===== src/rtl/fb_pkg.sv =====
// Shared constants, command opcodes and FSM state encoding for the framebuffer plotter.
// FB_CLEAR_EN adds the CLR state used by the CLEAR command.
package fb_pkg;
  localparam int          FB_W      = 320;
  localparam int          FB_H      = 200;
  localparam int          ROW_BYTES = 40;
  localparam logic [13:0] BUF_BASE1 = 14'd8000;
  localparam logic [12:0] BUF_BYTES = 13'd8000;

  typedef enum logic [1:0] {
    OP_PLOT  = 2'd0,
    OP_CLEAR = 2'd1,
    OP_FLIP  = 2'd2,
    OP_RSVD  = 2'd3
  } op_e;

  typedef enum logic [2:0] {
    ST_IDLE  = 3'd0,
    ST_RD    = 3'd1,
    ST_WR    = 3'd2,
`ifdef FB_CLEAR_EN
    ST_CLR   = 3'd4,
`endif
    ST_FLIPW = 3'd3
  } state_e;
endpackage


===== src/rtl/fb_addr_gen.sv =====
// Pixel coordinate to bitmap byte address / bit mask, plus bounds check.
module fb_addr_gen
  import fb_pkg::*;
(
  input  logic [8:0]  x,
  input  logic [7:0]  y,
  input  logic        buf_sel,
  output logic [13:0] addr,
  output logic [7:0]  mask,
  output logic        in_range
);
  logic [13:0] base;
  logic [13:0] y14;

  assign base     = buf_sel ? BUF_BASE1 : 14'd0;
  assign y14      = {6'd0, y};
  // y*40 as y*32 + y*8; worst case 15999 fits in 14 bits
  assign addr     = base + (y14 << 5) + (y14 << 3) + {8'd0, x[8:3]};
  assign mask     = 8'h80 >> x[2:0];
  assign in_range = (x < 9'(FB_W)) && (y < 8'(FB_H));
endmodule


===== src/rtl/fb_plotter.sv =====
// Double-buffered 1bpp draw engine: PLOT (read-modify-write), CLEAR, FLIP-on-vblank.
// Optional feature macro: FB_CLEAR_EN (enables the CLEAR command).
module fb_plotter
  import fb_pkg::*;
(
  input  logic        clk,
  input  logic        rst,
  input  logic        cmd_valid,
  output logic        cmd_ready,
  input  logic [1:0]  cmd_op,
  input  logic [8:0]  cmd_x,
  input  logic [7:0]  cmd_y,
  input  logic        cmd_color,
  input  logic        vblank,
  output logic [13:0] mem_addr,
  output logic        mem_we,
  output logic [7:0]  mem_wdata,
  input  logic [7:0]  mem_rdata,
  output logic        display_buf,
  output logic        busy,
  output logic        err
);
  state_e      state;
  logic        vblank_q;
  logic [7:0]  mask_r;
  logic        color_r;
  logic [7:0]  wdata_r;
  logic [7:0]  merged;
  logic [13:0] ag_addr;
  logic [7:0]  ag_mask;
  logic        ag_ok;
`ifdef FB_CLEAR_EN
  logic [12:0] clr_cnt;
`endif

  fb_addr_gen u_addr (
    .x        (cmd_x),
    .y        (cmd_y),
    .buf_sel  (~display_buf),
    .addr     (ag_addr),
    .mask     (ag_mask),
    .in_range (ag_ok)
  );

  assign cmd_ready = (state == ST_IDLE);
  assign busy      = (state != ST_IDLE);
  // rdata only becomes valid during WR, so the merge is formed combinationally there
  assign merged    = color_r ? (mem_rdata | mask_r) : (mem_rdata & ~mask_r);
  assign mem_wdata = (state == ST_WR) ? merged : wdata_r;

  // Command FSM with registered memory strobes, error pulse and buffer select
  always_ff @(posedge clk) begin
    if (rst) begin
      state       <= ST_IDLE;
      display_buf <= 1'b0;
      mem_we      <= 1'b0;
      mem_addr    <= 14'd0;
      wdata_r     <= 8'd0;
      err         <= 1'b0;
      vblank_q    <= 1'b1;
      mask_r      <= 8'd0;
      color_r     <= 1'b0;
`ifdef FB_CLEAR_EN
      clr_cnt     <= 13'd0;
`endif
    end else begin
      vblank_q <= vblank;
      err      <= 1'b0;
      case (state)
        ST_IDLE: if (cmd_valid) begin
          case (op_e'(cmd_op))
            OP_PLOT: if (ag_ok) begin
              mem_addr <= ag_addr;
              mask_r   <= ag_mask;
              color_r  <= cmd_color;
              state    <= ST_RD;
            end else begin
              err <= 1'b1;
            end
            OP_FLIP: state <= ST_FLIPW;
`ifdef FB_CLEAR_EN
            OP_CLEAR: begin
              mem_addr <= display_buf ? 14'd0 : BUF_BASE1;
              mem_we   <= 1'b1;
              wdata_r  <= {8{cmd_color}};
              clr_cnt  <= 13'd0;
              state    <= ST_CLR;
            end
`endif
            default: err <= 1'b1;
          endcase
        end
        ST_RD: begin
          mem_we <= 1'b1;
          state  <= ST_WR;
        end
        ST_WR: begin
          mem_we  <= 1'b0;
          wdata_r <= merged;
          state   <= ST_IDLE;
        end
`ifdef FB_CLEAR_EN
        ST_CLR: begin
          if (clr_cnt == BUF_BYTES - 13'd1) begin
            mem_we <= 1'b0;
            state  <= ST_IDLE;
          end else begin
            clr_cnt  <= clr_cnt + 13'd1;
            mem_addr <= mem_addr + 14'd1;
          end
        end
`endif
        ST_FLIPW: if (vblank && !vblank_q) begin
          display_buf <= ~display_buf;
          state       <= ST_IDLE;
        end
        default: state <= ST_IDLE;
      endcase
    end
  end
endmodule


===== config.mk =====
export PLATFORM = asap7
export DESIGN_NAME = fb_plotter
export DESIGN_NICKNAME = d
export VERILOG_FILES = /design/src/rtl/fb_pkg.sv /design/src/rtl/fb_addr_gen.sv /design/src/rtl/fb_plotter.sv
export SDC_FILE = /design/constraint.sdc
export NUM_CORES = 1
export LEC_CHECK = 0
export BUFFER_PORTS_ARGS = -buffer_cell BUFx4_ASAP7_75t_R
export CORE_UTILIZATION = 46
export CORNER = WC
export CTS_CLUSTER_SIZE = 40
export DETAILED_ROUTE_END_ITERATION = 16
export PLACE_DENSITY = 0.7
export SETUP_SLACK_MARGIN = 40.0
export SLEW_MARGIN = 40
export SYNTH_ARGS = -nofsm -noshare
export SYNTH_HDL_FRONTEND = slang
export SYNTH_SLANG_ARGS = --single-unit

===== constraint.sdc =====
# times in ps, capacitances in fF
create_clock -name clk -period 2240 [get_ports clk]
set_input_delay 672 -clock clk [delete_from_list [all_inputs] [get_ports clk]]
set_output_delay 672 -clock clk [all_outputs]
set_load 5 [all_outputs]

==> flow_metrics.py, run 1 <==
metrics = {
    "status": {
        "status": "complete, no violations",
    },
    "place": {
        "dp_slack_ps": 722,
        "portBuffers": 58,
        "place_hpwl_um": 453,
        "postPlaceCellArea_um2": 39.4,
        "place_congestion": 0.522,
    },
    "setup_path": {
        "worstPathCellList": "BUFx4, NAND2x1, OA211x2, AOI21x1, BUFx4",
        "r2r_start": "display_buf",
        "reg2reg_to": "mem_addr[10]",
        "cp_data_required_time_ps": 1568,
        "r2r_slack_ps": 1498,
        "crit_type": "in -> out",
        "crit_fanout": 2,
        "slowest_stage": "OA211x2",
        "worst_r2r_path_depth": 11,
        "arrival_ps": 845,
        "startpoint_type": "primary input",
        "max_stage_delay_ps": 57,
        "path_common_cell": "BUFx4",
        "cp-end-kind": "primary output",
    },
    "cts": {
        "cts_hold_buf": 0,
        "postCtsSetupRepairBufs": 0,
        "cts_tree": "done",
        "root_buffer": "BUFx2",
        "cts.clk_slew.worst_paths_ps": 52,
        "cts.path.max_buffers": 2,
        "cts_resized": 0,
        "cts.sinks": 37,
        "htree_levels": 2,
        "cts_made_buffers": 5,
        "clock_latency_ps": 76,
    },
    "yosys": {
        "ys_ff_latch": 37,
        "synth_compound_area_frac": 0.234,
        "syn_nets": 307,
        "synth_xor_area_frac": 0.0627,
        "synth_area_per_cell_um2": 0.124,
        "ys_types": 31,
        "synth_top_area_share": 0.325,
        "netlist_instances": 267,
        "synth_area_leaders": "DFFHQNx1 (32%), OA211x2 (8.4%), INVx1 (5.3%)",
        "yosysTopAreaCell": "DFFHQNx1",
        "synthAdderAreaFrac": 0.0610,
        "synth_comb_area_leader": "compound AO/OA/AOI/OAI gates",
        "ys_seq_area_frac": 0.325,
        "ys.warnings.count": 1,
        "synthSimpleGateAreaFrac": 0.215,
        "syn_area_um2": 33.2,
    },
    "timing": {
        "min_period_ps": 1517,
        "finalMaxSlewViolations": 0,
        "fin_skew_ps": 6.60,
        "grt_setup_unrepaired": "false",
        "worst_slack_ps": 723,
        "maxSlewHeadroom": 0.442,
        "tns_ps": 0,
        "fmax_mhz": 659,
        "setup_viol_count_final": 0,
        "hold_violations": 0,
        "post-route-period-util": 0.677,
        "tightestPinTransition_ps": 178,
    },
    "detailed_routing": {
        "wl_um": 582,
        "final_antenna_net_count": 0,
        "vias": 2384,
        "wl_per_cell_um": 1.54,
        "drc": 0,
        "via_per_inst": 6.31,
        "first_iter_violations": 32,
        "first_pass_iters": 3,
    },
    "die": {
        "io-pin-count": 59,
        "start_util": 0.471,
        "fp.dieH_um": 10.5,
        "fp.dieW_um": 10.5,
        "fp.coreArea_um2": 70.5,
        "die-area_um2": 110,
        "rows": 31,
    },
    "power_and_ir_drop": {
        "seqPwrFrac": 0.454,
        "p_leak_nw": 535,
        "internal_power_mw": 0.0253,
        "p_sw_mw": 0.0108,
        "combPwrFrac": 0.343,
        "peakVddDrop_uv": 262,
        "power.share.clock": 0.203,
        "swShare": 0.294,
        "p_per_area_mw_per_mm2": 909,
    },
    "global_routing": {
        "grt.m3_usage": 0.130,
        "m2_usage": 0.144,
        "grt_max_degree": 31,
        "grt-ovfl-total": 0,
        "grt_pass1_wl_um": 966,
        "use_m4": 0.0220,
        "grt_use_total": 0.0668,
        "grt_pass1_vias": 2241,
        "grt-busiest-layer": "M2",
    },
    "min_path": {
        "min_from": "wdata_r[4]",
        "min-delay-path-class": "reg -> reg",
        "whs_path_depth": 2,
        "holdPathEnd": "wdata_r[4]",
    },
    "finish": {
        "nets": 356,
        "final_area_um2": 40.3,
        "areaGrowthSynthToFinish_pct": 21.2,
        "insertedDiodeCount": 0,
        "drive_above_1_share": 0.509,
    },
    "flow_run": {
        "cap_violations": 0,
    },
}
-- synthesized netlist by cell type --
cell      count
XOR2x2        6
AOI21x1      13
AND3x1        3
XNOR2x2       7
AND2x2       18
OR2x4         1
OA211x2      24
OR4x1         4
NOR2x1        6
OA21x2       10
AO32x1        1
OR3x1         2
OR5x2         1
AO22x1        4
DFFHQNx1     37
AOI211x1      1
BUFx6f        1
NAND2x1      19
AND4x1        6
AO21x1        8
NOR3x1        1
OR3x2         1
AO221x2       1
MAJx2         3
OAI22x1       1
FAx1          8
OR2x2        16
AO31x2        2
INVx1        40
AO221x1       1
BUFx2        21
-- power groups by stage --
stage | logic, mW | registers, mW | clock network (mW)
floorplan | 0.00930 | 0.0172 | 0
global placement | 0.0124 | 0.0173 | 0
detailed placement | 0.0124 | 0.0173 | 0
CTS | 0.0125 | 0.0166 | 0.00762
global route | 0.0132 | 0.0167 | 0.00804
finish | 0.0126 | 0.0166 | 0.00743
-- cell type report --
type,instances,area [um2]
clock buffers,7,0.554
fillers,406,30.2
inverters,40,1.75
multi-input cells,168,19.0
flip-flops and latches,37,10.8
well taps,62,1.81
repair buffers,64,6.36
-- placed cells by master, fill, tap and decap left out, types with 2 or more instances in the layout --
cell type	n
OR3x1	2
XOR2x2	6
XNOR2x2	7
AND3x1	3
INVx1	40
AO22x1	4
AND4x1	6
NOR2x1	6
OR2x2	16
OR4x1	4
AO31x2	2
AOI21x1	13
FAx1	8
AO21x1	8
BUFx4	58
BUFx2	12
OA21x2	10
OA211x2	24
NAND2x1	19
DFFHQNx1	37
AND2x2	18
MAJx2	3
-- metal layers --
metal / wire, um / vias to the layer above
M7: 0 / -
M6: 0 / 0
M5: 32 / 0
M4: 52 / 38
M3: 268 / 121
M2: 228 / 1269
M1: - / 956
-- flip-flops by register name, summed over array words and instances, names as in the netlist --
register     cells
vblank_q         1
mem_we           1
err              1
state            2
mask_r           8
wdata_r          8
mem_addr        14
color_r          1
display_buf      1
-- metrics by stage --
stage	hold slack [ps]	utilization	power, mW	cells
after global placement	99.8	0.559	0.0297	367
after CTS	101	0.567	0.0367	374
after detailed placement	101	0.559	0.0297	367
after global routing	103	0.571	0.0378	378
final	100	0.571	0.0366	378
after floorplan	107	-	0.0265	267
-- logic make-up after synthesis --
family	after synthesis
fa+ha+maj	11
xor+xnor	13
flops	37
compound gates	66
buf+inv	62
simple gates	78
-- critical path, delay by kind of cell --
kind | cells | cell delay (ps)
AO/OA/AOI/OAI | 2 | 81
buffers and inverters | 2 | 81
AND/OR/NAND/NOR | 1 | 11
-- worst max path at each step --
stage                       startpoint      endpoint  slack [ps]
after floorplan           mem_rdata[0]  mem_wdata[0]         783
after global placement    mem_rdata[7]  mem_wdata[7]         722
after detailed placement  mem_rdata[7]  mem_wdata[7]         722
after CTS                 mem_rdata[7]  mem_wdata[7]         721
after global routing      mem_rdata[3]  mem_wdata[3]         717
final                     mem_rdata[7]  mem_wdata[7]         723
No activity file was read; power rests on OpenSTA's default activity.
==> run 2: changes to the inputs <==
Clock period 2240 ps to 1500 ps, I/O delays scaled along.
==> run 2 against run 1 <==
  * Register-to-register slack worse by 740 ps
  * Final area unchanged
  * Clock skew grew 0.17 ps
  * Clock-buffer cell count stayed put
  * Combinational power up 47%
  * Total power up 50%
  * Via count unchanged
  * Clock power grew 57%
  * Routed wire length rose by 1.2%
  * Global-route usage about the same
  * Non-clock buffer count is 1 lower
  * Critical path type unchanged
  * Critical endpoint unchanged
  * Largest power group unchanged
==> flow_metrics.py, run 2 (synthesis gave the netlist of run 1 again) <==
metrics = {
    "status": {
        "status": "complete, no violations",
    },
    "cts": {
        "cts_hold_buf": 0,
        "clock_latency_ps": 76,
        "postCtsSetupRepairBufs": 0,
        "cts_resized": 0,
        "cts_made_buffers": 5,
        "root_buffer": "BUFx2",
        "htree_levels": 2,
        "cts.sinks": 37,
        "cts_tree": "done",
        "cts.path.max_buffers": 2,
        "cts.clk_slew.worst_paths_ps": 53,
    },
    "timing": {
        "min_period_ps": 1074,
        "finalMaxSlewViolations": 0,
        "setup_viol_count_final": 0,
        "fin_skew_ps": 6.77,
        "holdWs_ps": 99.7,
        "worst_slack_ps": 426,
        "maxSlewHeadroom": 0.439,
        "hold_violations": 0,
        "tightestPinTransition_ps": 179,
        "tns_ps": 0,
        "grt_setup_unrepaired": "false",
        "fmax_mhz": 931,
        "post-route-period-util": 0.716,
    },
    "place": {
        "place_hpwl_um": 456,
        "place_congestion": 0.522,
        "portBuffers": 58,
        "dp_slack_ps": 426,
    },
    "min_path": {
        "whs_path_depth": 2,
        "min_from": "wdata_r[4]",
        "min-delay-path-class": "reg -> reg",
    },
    "power_and_ir_drop": {
        "seqPwrFrac": 0.450,
        "internal_power_mw": 0.0380,
        "combPwrFrac": 0.337,
        "peakVddDrop_uv": 435,
        "p_per_area_mw_per_mm2": 1370,
        "p_leak_nw": 536,
        "swShare": 0.300,
        "power.share.clock": 0.213,
        "p_sw_mw": 0.0165,
    },
    "setup_path": {
        "crit_fanout": 2,
        "startpoint": "mem_rdata[7]",
        "reg2reg_to": "mem_addr[10]",
        "crit_type": "in -> out",
        "startpoint_type": "primary input",
        "worst_r2r_path_depth": 11,
        "r2r_slack_ps": 756,
        "cp_data_required_time_ps": 1050,
        "arrival_ps": 624,
        "cp-endpoint": "mem_wdata[7]",
        "cp-end-kind": "primary output",
        "r2r_start": "display_buf",
    },
    "detailed_routing": {
        "via_per_inst": 6.31,
        "wl_m3_um": 276,
        "wl_per_cell_um": 1.56,
        "m2_length_um": 228,
        "top_layer": "M5",
        "drc": 0,
        "final_antenna_net_count": 0,
        "wl_um": 589,
        "vias": 2384,
        "first_pass_iters": 3,
        "wl_m4_um": 52,
        "first_iter_violations": 27,
    },
    "finish": {
        "nets": 355,
        "largestRegisters": "mem_addr (14), mask_r (8), wdata_r (8)",
        "largest_reg_flops": 14,
        "mostFrequentLayoutCells": "BUFx4 (58), INVx1 (40), DFFHQNx1 (37)",
        "insertedDiodeCount": 0,
        "mostFrequentLayoutCell": "BUFx4",
        "areaGrowthSynthToFinish_pct": 21.2,
        "drive_above_1_share": 0.509,
        "largest_register": "mem_addr",
        "fillers": 393,
    },
    "die": {
        "start_util": 0.471,
        "fp.dieH_um": 10.5,
        "die-area_um2": 110,
        "fp.coreArea_um2": 70.5,
        "fp.dieW_um": 10.5,
        "io-pin-count": 59,
        "rows": 31,
    },
    "flow_run": {
        "cap_violations": 0,
    },
    "global_routing": {
        "grt_pass1_vias": 2271,
        "grt_max_degree": 31,
        "grt-ovfl-total": 0,
        "grt_pass1_wl_um": 963,
        "grt_use_total": 0.0673,
    },
}
[run 2: changes by cell type in the layout (fill, tap and decap cells not counted), sizes merged]
cell	change
BUF	-1
INV	+1
[run 2: metrics by stage]
| step | std cells | total power [mW] | area, um2 | utilization |
|---|---|---|---|---|
| floorplan | 267 | 0.0394 | 33.2 | - |
| global placement | 367 | 0.0441 | 39.4 | 0.559 |
| detailed placement | 367 | 0.0442 | 39.4 | 0.559 |
| CTS | 375 | 0.0552 | 40.1 | 0.568 |
| global route | 378 | 0.0568 | 40.3 | 0.571 |
| finish | 378 | 0.0550 | 40.3 | 0.571 |
[run 2: worst min-delay path by stage]
stage / to / slack (ps)
6_report: wdata_r[4] / 100
4_1_cts: wdata_r[0] / 100
5_1_grt: wdata_r[6] / 103
2_1_floorplan: state[1] / 107
3_3_place_gp: wdata_r[5] / 100
3_5_place_dp: wdata_r[0] / 100
[run 2: area by class of cell]
type / count / area (um2) / area share
clock buffer: 7 / 0.554 / 0.0138
clock inverter: 1 / 0.0729 / 0.00181
inverter: 40 / 1.75 / 0.0434
multi-input combinational: 168 / 19.0 / 0.472
sequential: 37 / 10.8 / 0.268
tap: 62 / 1.81 / 0.0449
timing repair buffer: 63 / 6.28 / 0.156
[run 2: power by group through the flow]
stage | logic, mW | registers, mW | clock network [mW]
finish | 0.0185 | 0.0248 | 0.0117
global route | 0.0194 | 0.0248 | 0.0126
CTS | 0.0184 | 0.0248 | 0.0120
detailed placement | 0.0184 | 0.0258 | 0
global placement | 0.0183 | 0.0258 | 0
floorplan | 0.0137 | 0.0257 | 0
[run 2: per-layer routing]
metal	track usage	vias to the layer above
M6	0	0
M4	0.0224	36
M3	0.132	119
M5	0.0302	0
M1	-	955
M7	0	-
M2	0.144	1274
[run 2: worst max-delay path, cell delays in order]
cell,delay [ps]
BUFx4,28
NAND2x1,11
OA211x2,57
AOI21x1,24
BUFx4,53
